### config.mk
export PLATFORM = ihp-sg13g2
export DESIGN_NAME = fetch_stage
export DESIGN_NICKNAME = d
export VERILOG_FILES = /design/src/rtl/fetch_stage.sv
export SDC_FILE = /design/constraint.sdc
export NUM_CORES = 1
export LEC_CHECK = 0
export ABC_AREA = 0
export BUFFER_PORTS_ARGS = -buffer_cell sg13g2_buf_2
export CAP_MARGIN = 20
export CORE_ASPECT_RATIO = 0.5
export CORE_MARGIN = 22
export CORE_UTILIZATION = 29
export CTS_BUF_LIST = sg13g2_buf_4
export CTS_CLUSTER_SIZE = 5
export DETAILED_ROUTE_END_ITERATION = 6
export MAX_ROUTING_LAYER = Metal4
export SLEW_MARGIN = 20
export SYNTH_ARGS = -nofsm -noshare
export SYNTH_HDL_FRONTEND = slang
export SYNTH_SLANG_ARGS = --single-unit
### constraint.sdc
create_clock -name i_clk -period 2.1 [get_ports i_clk]
set_clock_uncertainty 0.2 [all_clocks]
set_input_delay 0.105 -clock i_clk [delete_from_list [all_inputs] [get_ports i_clk]]
set_output_delay 0.105 -clock i_clk [all_outputs]
set_load 0.02 [all_outputs]
### src/rtl/fetch_stage.sv
// Instruction fetch stage: drives a single-outstanding instruction-memory read and presents words to decode through a one-entry skid.
// Optional performance counters are enabled by defining FETCH_STAGE_PERF_EN.
module fetch_stage #(
    parameter int              PC_W     = 8,
    parameter logic [PC_W-1:0] RESET_PC = '0
) (
    input  logic            i_clk,
    input  logic            i_rst,
    output logic            o_imem_req,
    output logic [PC_W-1:0] o_imem_addr,
    input  logic            i_imem_ack,
    input  logic [15:0]     i_imem_rdata,
    input  logic            i_stall,
    input  logic            i_jump,
    input  logic            i_flush,
    input  logic [PC_W-1:0] i_jump_target,
`ifdef FETCH_STAGE_PERF_EN
    output logic [15:0]     o_fetch_cnt,
    output logic [15:0]     o_drop_cnt,
`endif
    output logic [15:0]     o_instr,
    output logic [3:0]      o_opcode,
    output logic [PC_W-1:0] o_pc,
    output logic            o_valid
);

    typedef enum logic [1:0] {
        IDLE,
        REQ,
        DROP,
        FULL
    } state_t;

    localparam logic [PC_W-1:0] PC_ONE = {{(PC_W-1){1'b0}}, 1'b1};

    state_t          state_q;
    logic [PC_W-1:0] pc_q;
    logic [PC_W-1:0] pc_d;
    logic [PC_W-1:0] addr_q;
    logic [15:0]     instr_q;
    logic [PC_W-1:0] out_pc_q;
    logic            valid_q;
    logic [15:0]     skid_instr_q;
    logic [PC_W-1:0] skid_pc_q;
    logic            skid_valid_q;

    logic out_free;
    logic load_rdata;
    logic load_skid;
    logic drop_event;

    // A jump always wins the next PC; otherwise the PC advances only when a response is accepted.
    always_comb begin
        pc_d       = pc_q;
        out_free   = !valid_q || !i_stall;
        load_rdata = (state_q == REQ) && i_imem_ack && !i_jump && out_free && !i_flush;
        load_skid  = (state_q == FULL) && skid_valid_q && !i_jump && !i_stall && !i_flush;
        drop_event = i_imem_ack && ((state_q == DROP) || ((state_q == REQ) && i_jump));
        if (i_jump) begin
            pc_d = i_jump_target;
        end else if ((state_q == REQ) && i_imem_ack) begin
            pc_d = pc_q + PC_ONE;
        end
    end

    always_ff @(posedge i_clk) begin
        if (i_rst) begin
            state_q      <= IDLE;
            pc_q         <= RESET_PC;
            addr_q       <= RESET_PC;
            instr_q      <= '0;
            out_pc_q     <= '0;
            valid_q      <= 1'b0;
            skid_instr_q <= '0;
            skid_pc_q    <= '0;
            skid_valid_q <= 1'b0;
        end else begin
            pc_q <= pc_d;

            if (i_flush) begin
                valid_q <= 1'b0;
            end else if (load_rdata) begin
                instr_q  <= i_imem_rdata;
                out_pc_q <= addr_q;
                valid_q  <= 1'b1;
            end else if (load_skid) begin
                instr_q  <= skid_instr_q;
                out_pc_q <= skid_pc_q;
                valid_q  <= 1'b1;
            end else if (!i_stall) begin
                valid_q <= 1'b0;
            end

            // Every move into REQ issues the address the PC will hold after this edge.
            case (state_q)
                IDLE: begin
                    addr_q  <= pc_d;
                    state_q <= REQ;
                end
                REQ: begin
                    if (i_imem_ack) begin
                        addr_q <= pc_d;
                        if (!i_jump && !out_free) begin
                            skid_instr_q <= i_imem_rdata;
                            skid_pc_q    <= addr_q;
                            skid_valid_q <= 1'b1;
                            state_q      <= FULL;
                        end else begin
                            state_q <= REQ;
                        end
                    end else if (i_jump) begin
                        state_q <= DROP;
                    end
                end
                DROP: begin
                    if (i_imem_ack) begin
                        addr_q  <= pc_d;
                        state_q <= REQ;
                    end
                end
                FULL: begin
                    if (i_jump || !i_stall) begin
                        skid_valid_q <= 1'b0;
                        addr_q       <= pc_d;
                        state_q      <= REQ;
                    end
                end
                default: state_q <= IDLE;
            endcase

            if (i_jump) begin
                skid_valid_q <= 1'b0;
            end
        end
    end

`ifdef FETCH_STAGE_PERF_EN
    logic [15:0] fetch_cnt_q;
    logic [15:0] drop_cnt_q;

    // Both counters saturate rather than wrap.
    always_ff @(posedge i_clk) begin
        if (i_rst) begin
            fetch_cnt_q <= '0;
            drop_cnt_q  <= '0;
        end else begin
            if ((load_rdata || load_skid) && (fetch_cnt_q != 16'hFFFF)) begin
                fetch_cnt_q <= fetch_cnt_q + 16'd1;
            end
            if (drop_event && (drop_cnt_q != 16'hFFFF)) begin
                drop_cnt_q <= drop_cnt_q + 16'd1;
            end
        end
    end

    assign o_fetch_cnt = fetch_cnt_q;
    assign o_drop_cnt  = drop_cnt_q;
`else
    logic unused_drop;
    assign unused_drop = drop_event;
`endif

    assign o_imem_req  = (state_q == REQ) || (state_q == DROP);
    assign o_imem_addr = addr_q;
    assign o_instr     = instr_q;
    assign o_opcode    = instr_q[15:12];
    assign o_pc        = out_pc_q;
    assign o_valid     = valid_q;

endmodule

==> results of run 1 <==
==> state kept, by name, indices dropped and copies added (netlist names) <==
| register | count |
|---|---|
| skid_pc_q | 8 |
| pc_q | 8 |
| state_q | 2 |
| o_imem_addr | 8 |
| o_instr | 16 |
| o_valid | 1 |
| skid_instr_q | 16 |
| o_pc | 8 |
| skid_valid_q | 1 |
==> through the flow <==
step	setup WS, ns	area, um2	utilization	power [mW]	instances
after floorplan	0.768	6930	-	1.96	428
after global placement	0.528	7390	0.344	2.02	498
after detailed placement	0.501	7390	0.344	2.03	498
after CTS	0.146	8210	0.382	2.69	558
after global routing	0.0340	8210	0.382	2.77	558
final	0.153	8210	0.382	2.67	558
==> kinds of logic (layout without fill, tap and decap cells) <==
group / count (synthesis) / in the layout / share of synthesized area
AND/OR/NAND/NOR: 169 / 169 / 0.252
other: 1 / 68 / 0.00113
buffers and inverters: 39 / 169 / 0.0687
flip-flops: 68 / 68 / 0.517
multiplexers: 25 / 25 / 0.0703
XOR/XNOR: 9 / 9 / 0.0203
AO/OA/AOI/OAI: 50 / 50 / 0.0709
==> cell type report <==
| cell class | count | area (um2) | area share |
|---|---|---|---|
| Timing Repair Buffer | 130 | 1350 | 0.164 |
| Inverter | 10 | 56.2 | 0.00685 |
| Sequential cell | 68 | 3330 | 0.406 |
| Tie cell | 68 | 494 | 0.0601 |
| Clock buffer | 17 | 247 | 0.0301 |
| Clock inverter | 12 | 65.3 | 0.00796 |
| Multi-Input combinational cell | 253 | 2670 | 0.325 |
==> worst max-delay path, stage by stage (launching register included) <==
cell and delay [ns]:
dfrbpq_1 0.24, nand3b_1 0.12, buf_1 0.14, nand2b_2 0.18, nand2b_1 0.22, buf_1 0.21
nand2_1 0.07, a21oi_1 0.06, dlygate4sd3_1 0.38
==> placed cells by master (no fill, tap or decap), types with 2 or more instances in the layout <==
master and n:
nor4_1 2, nand3_1 8, tiehi 68, dlygate4sd3_1 31
nand3b_1 2, nor2_1 25, nand2_1 54, inv_1 21
o21ai_1 15, mux2_1 25, xnor2_1 5, and2_1 4
nor2b_1 4, buf_1 30, nor3_1 8, nand2b_1 7
xor2_1 4, nor2_2 29, a21oi_1 34, buf_4 17
dfrbpq_1 68, nor3_2 21, buf_2 69
==> timing repair <==
action	in CTS	in global routing
setup endpoints to repair	0	0
hold buffers	31	0
endpoints found under the hold margin	57	0
==> power by group <==
part | internal [mW] | switching [mW] | total [mW]
clock | 0.312 | 0.325 | 0.638
sequential | 1.80 | 0.0216 | 1.82
combinational | 0.101 | 0.117 | 0.218
total | 2.21 | 0.464 | 2.67
==> path summary, 6_finish.rpt <==
path	endpoint	slack [ns]
worst min register to register	skid_pc_q[7]	0.10
worst min-delay path	pc_q[2]	0.04
worst max-delay path	skid_instr_q[14]	0.15
worst max register to register	skid_instr_q[14]	0.15
==> metal layers <==
layer | global-route usage | wire length [um]
Metal2 | 0.128 | 7810
Metal4 | 0 | 136
Metal3 | 0.0637 | 4730
Metal5 | - | 0
==> impl_metrics.env, run 1 <==
export IMPL_yosysSeqAreaShare=0.517
export IMPL_chipHeight_um=149
export IMPL_wire_per_inst_um=22.7
export IMPL_post_synth_most_frequent_cells="dfrbpq_1, nand2_1, a21oi_1, nor2_2"
export IMPL_cts_num_sinks=68
export IMPL_crit_fanout=8
export IMPL_gp_congestion=0.582
export IMPL_largest_net_degree_at_the_start_of_global_routing=17
export IMPL_finalWirelength_um=12700
export IMPL_rsz0062_at_grt="no"
export IMPL_number_of_nets_in_the_layout=578
export IMPL_netlist_area_leader_share=0.517
export IMPL_relSlewSlack=0.896
export IMPL_initial_utilization=0.300
export IMPL_critical_path_startpoint_type="register"
export IMPL_worst_r2r_path_depth=8
export IMPL_achievable_frequency_ghz=0.514
export IMPL_via_count_of_the_first_global_routing_pass=3041
export IMPL_hold_viol=0
export IMPL_violations="max-fanout violations"
export IMPL_worst_slew_pin_transition_ns=0.260
export IMPL_holdCritStartpoint="i_imem_ack"
export IMPL_setup_total_negative_slack_ns=0
export IMPL_dieArea_um2=38100
export IMPL_number_of_antenna_violations_at_the_first_check_in_global_routing=0
export IMPL_post_route_cells_drive_above_1_share=0.247
export IMPL_post_synthesis_cell_type_with_the_largest_combined_area="dfrbpq_1"
export IMPL_hold_class="in2reg"
export IMPL_path_class="reg2reg"
export IMPL_ys_dominant_reg_cell="dfrbpq_1"
export IMPL_netlist_area_um2=6450
export IMPL_syn_instance_count=361
export IMPL_clock_root_buffer="buf_4"
export IMPL_max_cap_violations=0
export IMPL_fanout_violations=1
export IMPL_die_w_um=255
export IMPL_vdd_drop_max_mv=3.05
export IMPL_htree_num_levels=4
export IMPL_pwr_density_cell_nw_per_um2=326
export IMPL_yosys_cell_types_count=31
export IMPL_syn_mean_instance_area_um2=17.9
export IMPL_grtUsageTotal=0.0639
export IMPL_clock_latency_ns=0.28
export IMPL_cts_inserted_buffers=17
export IMPL_synth_ff_latch_count=68
export IMPL_tap_cell_count=0
export IMPL_yosys_cell_count_top_type="dfrbpq_1"
export IMPL_diodes=0
export IMPL_postCtsSetupRepairBufs=0
export IMPL_finalHoldWorstSlack_ns=0.0377
export IMPL_core_rowCount=27
export IMPL_finalSetupViolCount=0
export IMPL_critical_path_endpoint_type="register"
export IMPL_route_detailed_drc=0
export IMPL_rr_startpoint="state_q[1]"
export IMPL_max_slew_violation_count=0
export IMPL_postCtsResizedCells=0
export IMPL_setup_worst_path_start="state_q[1]"
export IMPL_timing_critical_path_arrival_ns=1.91
export IMPL_core_um2=21500
export IMPL_tritoncts="built"
export IMPL_global_route_wire_length_before_repair_um=19700
export IMPL_top_level_ports=68
export IMPL_drt_antenna_violating_nets=0
export IMPL_globalRoute_totalOverflow=0
export IMPL_syn2layout_area_growth_pct=27.3
export IMPL_run_status="complete, but fails checks"
export IMPL_number_of_vias_per_cell_after_detailed_routing=5.09
export IMPL_timing_final_crit_period_ns=1.95
export IMPL_fill_cells=1371
export IMPL_port_buffers=67
export IMPL_finalCritPeriodShare=0.927
export IMPL_cts_buffer_depth=2
export IMPL_critical_path_required_ns=2.07
export IMPL_hold_path_cell_count=5
export IMPL_drtPass1Iterations=4
export IMPL_synth_warnings=1
export IMPL_detail_route_iter0_violations=122
export IMPL_vias=2841
export IMPL_synth_area_top_cells="dfrbpq_1, mux2_1, nand2_1, nor3_2, nor2_2"
export IMPL_clkTransAtPathRegs_ns=0.04
export IMPL_place_hpwl_um=9850
export IMPL_power_leakage_nw=869
Note: power is estimated with default switching activity, not from simulation.
==> inputs of run 2 (changes only) <==
Settings changed: PLACE_DENSITY_LB_ADDON set to 0.12.
==> run 2 against run 1 <==
  * The run still ends with max-fanout violations unresolved
  * Critical path depth increased by 2
  * Register-to-register slack better by 0.05 ns
  * Worst hold slack got worse by 0.016 ns
  * Sequential share of layout area fell by 0.46 points
  * Critical path type is now in2reg
==> impl_metrics.env, run 2 (synthesized netlist as in run 1, its figures left out) <==
export IMPL_worstPathCellList="dlygate4sd3_1 > buf_2 > buf_1 > inv_2 > nand2b_2 > nor2_2 > nand2_1 > dlygate4sd3_1 > a21oi_1 > dlygate4sd3_1"
export IMPL_fanout_violations=1
export IMPL_hold_viol=0
export IMPL_tap_cell_count=0
export IMPL_fill_cells=1412
export IMPL_tritoncts="built"
export IMPL_clock_latency_ns=0.29
export IMPL_pwr_density_cell_nw_per_um2=323
export IMPL_cts_buffer_depth=2
export IMPL_gp_congestion=0.602
export IMPL_detail_route_iter0_violations=87
export IMPL_finalSetupViolCount=0
export IMPL_drtPass1Iterations=5
export IMPL_dieArea_um2=38100
export IMPL_postCtsResizedCells=0
export IMPL_worst_r2r_path_depth=7
export IMPL_core_rowCount=27
export IMPL_worst_slew_pin_transition_ns=0.258
export IMPL_critical_path_startpoint_type="primary input"
export IMPL_power_leakage_nw=857
export IMPL_clkTransAtPathRegs_ns=0.05
export IMPL_chipHeight_um=149
export IMPL_critical_path_endpoint_type="register"
export IMPL_number_of_nets_in_the_layout=585
export IMPL_seqCellArea_um2=3330
export IMPL_power_clock_fraction=0.241
export IMPL_crit_fanout=7
export IMPL_cell_internal_pwr_mw=2.21
export IMPL_htree_num_levels=4
export IMPL_violations="max-fanout violations"
export IMPL_multi_input_logic_area_um2=2670
export IMPL_part_of_the_total_power_dissipated_in_sequential_elements=0.677
export IMPL_rsz0062_at_grt="no"
export IMPL_grtUsageTotal=0.0677
export IMPL_worst_path_largest_cell_delay_ns=0.38
export IMPL_number_of_vias_per_cell_after_detailed_routing=4.84
export IMPL_finalCritPeriodShare=0.911
export IMPL_layout_commonest_cell="buf_2"
export IMPL_critical_path_required_ns=2.07
export IMPL_drt_antenna_violating_nets=0
export IMPL_run_status="complete, but fails checks"
export IMPL_cts_num_sinks=68
export IMPL_globalRoute_totalOverflow=0
export IMPL_hold_class="in2reg"
export IMPL_vias=2733
export IMPL_diodes=0
export IMPL_switching_power_mw=0.472
export IMPL_timing_critical_path_buf_inv=6
export IMPL_global_route_wire_length_before_repair_um=20600
export IMPL_finish_instance_area_um2=8300
export IMPL_wire_per_inst_um=23.1
export IMPL_crit_path_frequent_cell="dlygate4sd3_1"
export IMPL_die_w_um=255
export IMPL_holdCritStartpoint="i_imem_ack"
export IMPL_initial_utilization=0.300
export IMPL_finalWirelength_um=13100
export IMPL_timing_rr_end="skid_instr_q[15]"
export IMPL_path_class="in2reg"
export IMPL_cts_inserted_buffers=17
export IMPL_max_cap_violations=0
export IMPL_vdd_drop_max_mv=6.25
export IMPL_critPathTopFamily="buffers and inverters"
export IMPL_syn2layout_area_growth_pct=28.8
export IMPL_timing_final_crit_period_ns=1.91
export IMPL_setup_total_negative_slack_ns=0
export IMPL_share_of_total_power_in_combinational_logic=0.081
export IMPL_hold_end="pc_q[1]"
export IMPL_critPathSlowestCell="dlygate4sd3_1"
export IMPL_port_buffers=67
export IMPL_relSlewSlack=0.897
export IMPL_core_um2=21500
export IMPL_top_level_ports=68
export IMPL_final_cell_mix="buf_2, dfrbpq_1, tiehi"
export IMPL_achievable_frequency_ghz=0.523
export IMPL_placed_cell_area_um2=7420
export IMPL_ff2ff_setup_slack_ns=0.20
export IMPL_number_of_antenna_violations_at_the_first_check_in_global_routing=0
export IMPL_via_count_of_the_first_global_routing_pass=3128
export IMPL_hold_path_cell_count=5
export IMPL_clock_root_buffer="buf_4"
export IMPL_max_slew_violation_count=0
export IMPL_post_route_cells_drive_above_1_share=0.250
export IMPL_rr_startpoint="state_q[1]"
export IMPL_largest_net_degree_at_the_start_of_global_routing=17
export IMPL_timing_critical_path_arrival_ns=1.88
export IMPL_route_detailed_drc=0
export IMPL_place_hpwl_um=10000
export IMPL_netSwitchingFraction=0.176
-- run 2: cell types whose count changed in the layout (fill, tap and decap cells not counted) --
cell           before  now
buf_1              30   32
buf_4              17   18
buf_2              69   70
buf_8               0    1
dlygate4sd3_1      31   33
-- run 2: what timing repair did --
action,CTS,global route
hold buffers,33,0
setup endpoints to repair,0,1
setup buffers,0,4
hold endpoints to repair,63,0
-- run 2: worst max path at each step --
stage / cells after the start / from / endpoint
global route: 7 / state_q[1] / skid_instr_q[15]
global placement: 6 / state_q[0] / o_instr[0]
CTS: 7 / state_q[1] / skid_instr_q[15]
detailed placement: 6 / state_q[1] / o_instr[0]
floorplan: 7 / state_q[1] / o_instr[0]
finish: 10 / i_jump / skid_instr_q[15]
-- run 2: layer usage --
metal	vias to the layer above	global-route usage	routed length [um]
Metal1	1573	-	-
Metal2	1160	0.117	7290
Metal3	0	0.0812	5770
Metal4	0	0	0
Metal5	-	-	0
-- run 2: tightest hold or removal path: cells and delay by family --
family                 cells  cell delay, ns
buffers and inverters      2            0.13
AO/OA/AOI/OAI              1            0.09
XOR/XNOR                   1            0.07
AND/OR/NAND/NOR            1            0.06
-- run 2: power by group through the flow --
| stage | Sequential (mW) | Combinational (mW) | Clock, mW |
|---|---|---|---|
| 3_3_place_gp | 1.84 | 0.190 | 0 |
| 6_report | 1.82 | 0.218 | 0.647 |
| 5_1_grt | 1.82 | 0.243 | 0.729 |
| 3_5_place_dp | 1.84 | 0.188 | 0 |
| 4_1_cts | 1.82 | 0.222 | 0.677 |
| 2_1_floorplan | 1.85 | 0.109 | 0 |
-- run 2: cell type report --
type / instances / area share
tie cells: 68 / 0.0594
inverters: 10 / 0.00677
repair buffers: 137 / 0.174
clock buffers: 17 / 0.0297
clock inverters: 12 / 0.00787
flip-flops and latches: 68 / 0.401
multi-input cells: 253 / 0.321
-- run 2: metrics by stage --
step / setup WS [ns] / hold WS, ns / power, mW / instances / utilization
CTS: 0.0805 / 0.00226 / 2.72 / 561 / 0.385
floorplan: 0.768 / -0.0363 / 1.96 / 428 / -
global placement: 0.543 / 0.0695 / 2.03 / 499 / 0.345
finish: 0.187 / 0.0217 / 2.68 / 565 / 0.386
detailed placement: 0.514 / 0.0705 / 2.03 / 499 / 0.345
global route: 0.0728 / 0.0222 / 2.79 / 565 / 0.386
==> inputs of run 3 (changes only) <==
Settings changed: PLACE_DENSITY_LB_ADDON 0.12 to 0.1.
Clock period 2.1 ns to 1.58 ns, I/O delays scaled along.
==> run 3 against run 2 <==
  * The flow still finishes with violations (max-fanout violations)
  * First-iteration DRC count is 2.3% lower
  * Die area stayed put
  * Clock power is 33% higher
  * Largest power group unchanged
  * Cell count is 0.88% higher
  * Power is 34% higher
  * Setup slack worse by 0.13 ns
  * Combinational power is 41% higher
  * Count of clock-buffer cells in the layout stayed put
  * Design area is 1.6% higher
==> impl_metrics.env, run 3 (synthesized netlist as in run 1, its figures left out) <==
export IMPL_timing_final_crit_period_ns=1.52
export IMPL_run_status="complete, but fails checks"
export IMPL_power_clock_fraction=0.240
export IMPL_core_um2=21500
export IMPL_wire_per_inst_um=23.5
export IMPL_achievable_frequency_ghz=0.657
export IMPL_finish_instance_area_um2=8430
export IMPL_placed_cell_area_um2=7480
export IMPL_grt_busiest_layer="Metal2"
export IMPL_relSlewSlack=0.914
export IMPL_drt_antenna_violating_nets=0
export IMPL_tap_cell_count=0
export IMPL_violations="max-fanout violations"
export IMPL_max_slew_violation_count=0
export IMPL_metal4_usage=0
export IMPL_final_cell_mix="buf_2, tiehi, dfrbpq_1"
export IMPL_vias=2804
export IMPL_finalCritPeriodShare=0.963
export IMPL_worst_path_largest_cell_delay_ns=0.39
export IMPL_clock_latency_ns=0.29
export IMPL_htree_num_levels=4
export IMPL_switching_power_mw=0.632
export IMPL_diodes=0
export IMPL_setup_total_negative_slack_ns=0
export IMPL_critical_path_endpoint_type="register"
export IMPL_syn2layout_area_growth_pct=30.8
export IMPL_power_leakage_nw=857
export IMPL_global_route_wire_length_before_repair_um=20900
export IMPL_route_detailed_drc=0
export IMPL_globalRoutemetal2Util=0.123
export IMPL_finalSetupViolCount=0
export IMPL_number_of_vias_per_cell_after_detailed_routing=4.92
export IMPL_timing_critical_path_arrival_ns=1.50
export IMPL_path_class="in2reg"
export IMPL_die_w_um=255
export IMPL_port_buffers=67
export IMPL_cts_num_sinks=68
export IMPL_netSwitchingFraction=0.176
export IMPL_part_of_the_total_power_dissipated_in_sequential_elements=0.675
export IMPL_worst_slew_pin_transition_ns=0.216
export IMPL_detail_route_iter0_violations=85
export IMPL_grt_use_metal3=0.0794
export IMPL_clock_root_buffer="buf_4"
export IMPL_crit_fanout=6
export IMPL_critPathSlowestCell="dlygate4sd3_1"
export IMPL_critical_path_startpoint_type="primary input"
export IMPL_core_rowCount=27
export IMPL_cts_inserted_buffers=17
export IMPL_fanout_violations=1
export IMPL_cts_buffer_depth=2
export IMPL_hold_viol=0
export IMPL_finalWirelength_um=13400
export IMPL_clkTransAtPathRegs_ns=0.04
export IMPL_rsz0062_at_grt="no"
export IMPL_via_count_of_the_first_global_routing_pass=3143
export IMPL_critical_path_required_ns=1.56
export IMPL_gp_congestion=0.597
export IMPL_hold_class="reg2reg"
export IMPL_finalHoldWorstSlack_ns=0.101
export IMPL_globalRoute_totalOverflow=0
export IMPL_grtUsageTotal=0.0685
export IMPL_chipHeight_um=149
export IMPL_layout_commonest_cell="buf_2"
export IMPL_cell_internal_pwr_mw=2.95
export IMPL_vdd_drop_max_mv=3.32
export IMPL_place_hpwl_um=10100
export IMPL_number_of_nets_in_the_layout=590
export IMPL_dieArea_um2=38100
export IMPL_share_of_total_power_in_combinational_logic=0.086
export IMPL_largest_net_degree_at_the_start_of_global_routing=17
export IMPL_fill_cells=1383
export IMPL_post_route_cells_drive_above_1_share=0.275
export IMPL_drtPass1Iterations=4
export IMPL_initial_utilization=0.300
export IMPL_crit_path_frequent_cell="dlygate4sd3_1"
export IMPL_number_of_antenna_violations_at_the_first_check_in_global_routing=0
export IMPL_worstPathCellList="dlygate4sd3_1 > buf_2 > nand3b_1 > nand2b_2 > nor2_2 > a21oi_1 > nor3_1 > dlygate4sd3_1"
export IMPL_tritoncts="built"
export IMPL_pwr_density_cell_nw_per_um2=425
export IMPL_max_cap_violations=0
export IMPL_top_level_ports=68
[run 3: cell count changes in the layout (fill, tap and decap cells not counted), sizes merged]
cell | previous run | this run
buf | 121 | 124
dlygate4sd3 | 33 | 35
[run 3: what timing repair did]
item	4_1_cts	5_1_grt
resized for setup	0	6
endpoints found under the setup margin	0	26
hold endpoints to repair	62	0
hold buffers	35	0
setup buffers	0	6
[run 3: worst paths after layout]
path,to,slack [ns],cells after the start,from
hold / removal,skid_pc_q[3],0.10,2,skid_pc_q[3]
hold reg to reg,skid_pc_q[3],0.10,2,skid_pc_q[3]
setup / recovery,skid_valid_q,0.06,8,i_imem_ack
setup reg to reg,skid_valid_q,0.08,6,state_q[1]
[run 3: layout make-up]
class / instances / area [um2] / share of cell area
repair buffers: 142 / 1560 / 0.185
tie cells: 68 / 494 / 0.0585
inverters: 10 / 56.2 / 0.00667
clock buffers: 17 / 247 / 0.0293
clock inverters: 12 / 65.3 / 0.00775
multi-input cells: 253 / 2680 / 0.317
flip-flops and latches: 68 / 3330 / 0.395
[run 3: power by group through the flow]
stage / Sequential [mW] / Clock, mW / Combinational (mW)
3_5_place_dp: 2.45 / 0 / 0.256
5_1_grt: 2.42 / 0.982 / 0.340
2_1_floorplan: 2.46 / 0 / 0.145
4_1_cts: 2.42 / 0.900 / 0.309
6_report: 2.42 / 0.859 / 0.307
3_3_place_gp: 2.45 / 0 / 0.259
[run 3: worst max-delay path, delay by kind of cell]
family | cells | cell delay (ns)
AND/OR/NAND/NOR | 4 | 0.51
AO/OA/AOI/OAI | 1 | 0.06
buffers and inverters | 3 | 0.84
[run 3: through the flow]
stage | total power [mW] | worst slack [ns] | instances | util
global route | 3.74 | 0.0205 | 570 | 0.392
floorplan | 2.60 | 0.248 | 428 | -
CTS | 3.63 | 0.0185 | 564 | 0.389
finish | 3.58 | 0.0591 | 570 | 0.392
detailed placement | 2.70 | 0.0757 | 500 | 0.348
global placement | 2.71 | 0.106 | 500 | 0.348
[run 3: routing by layer]
layer | routed length, um | up-vias | part of all wire
Metal1 | - | 1587 | -
Metal2 | 7510 | 1205 | 0.56
Metal3 | 5850 | 12 | 0.44
Metal4 | 24 | 0 | 0.0018
Metal5 | 0 | - | 0
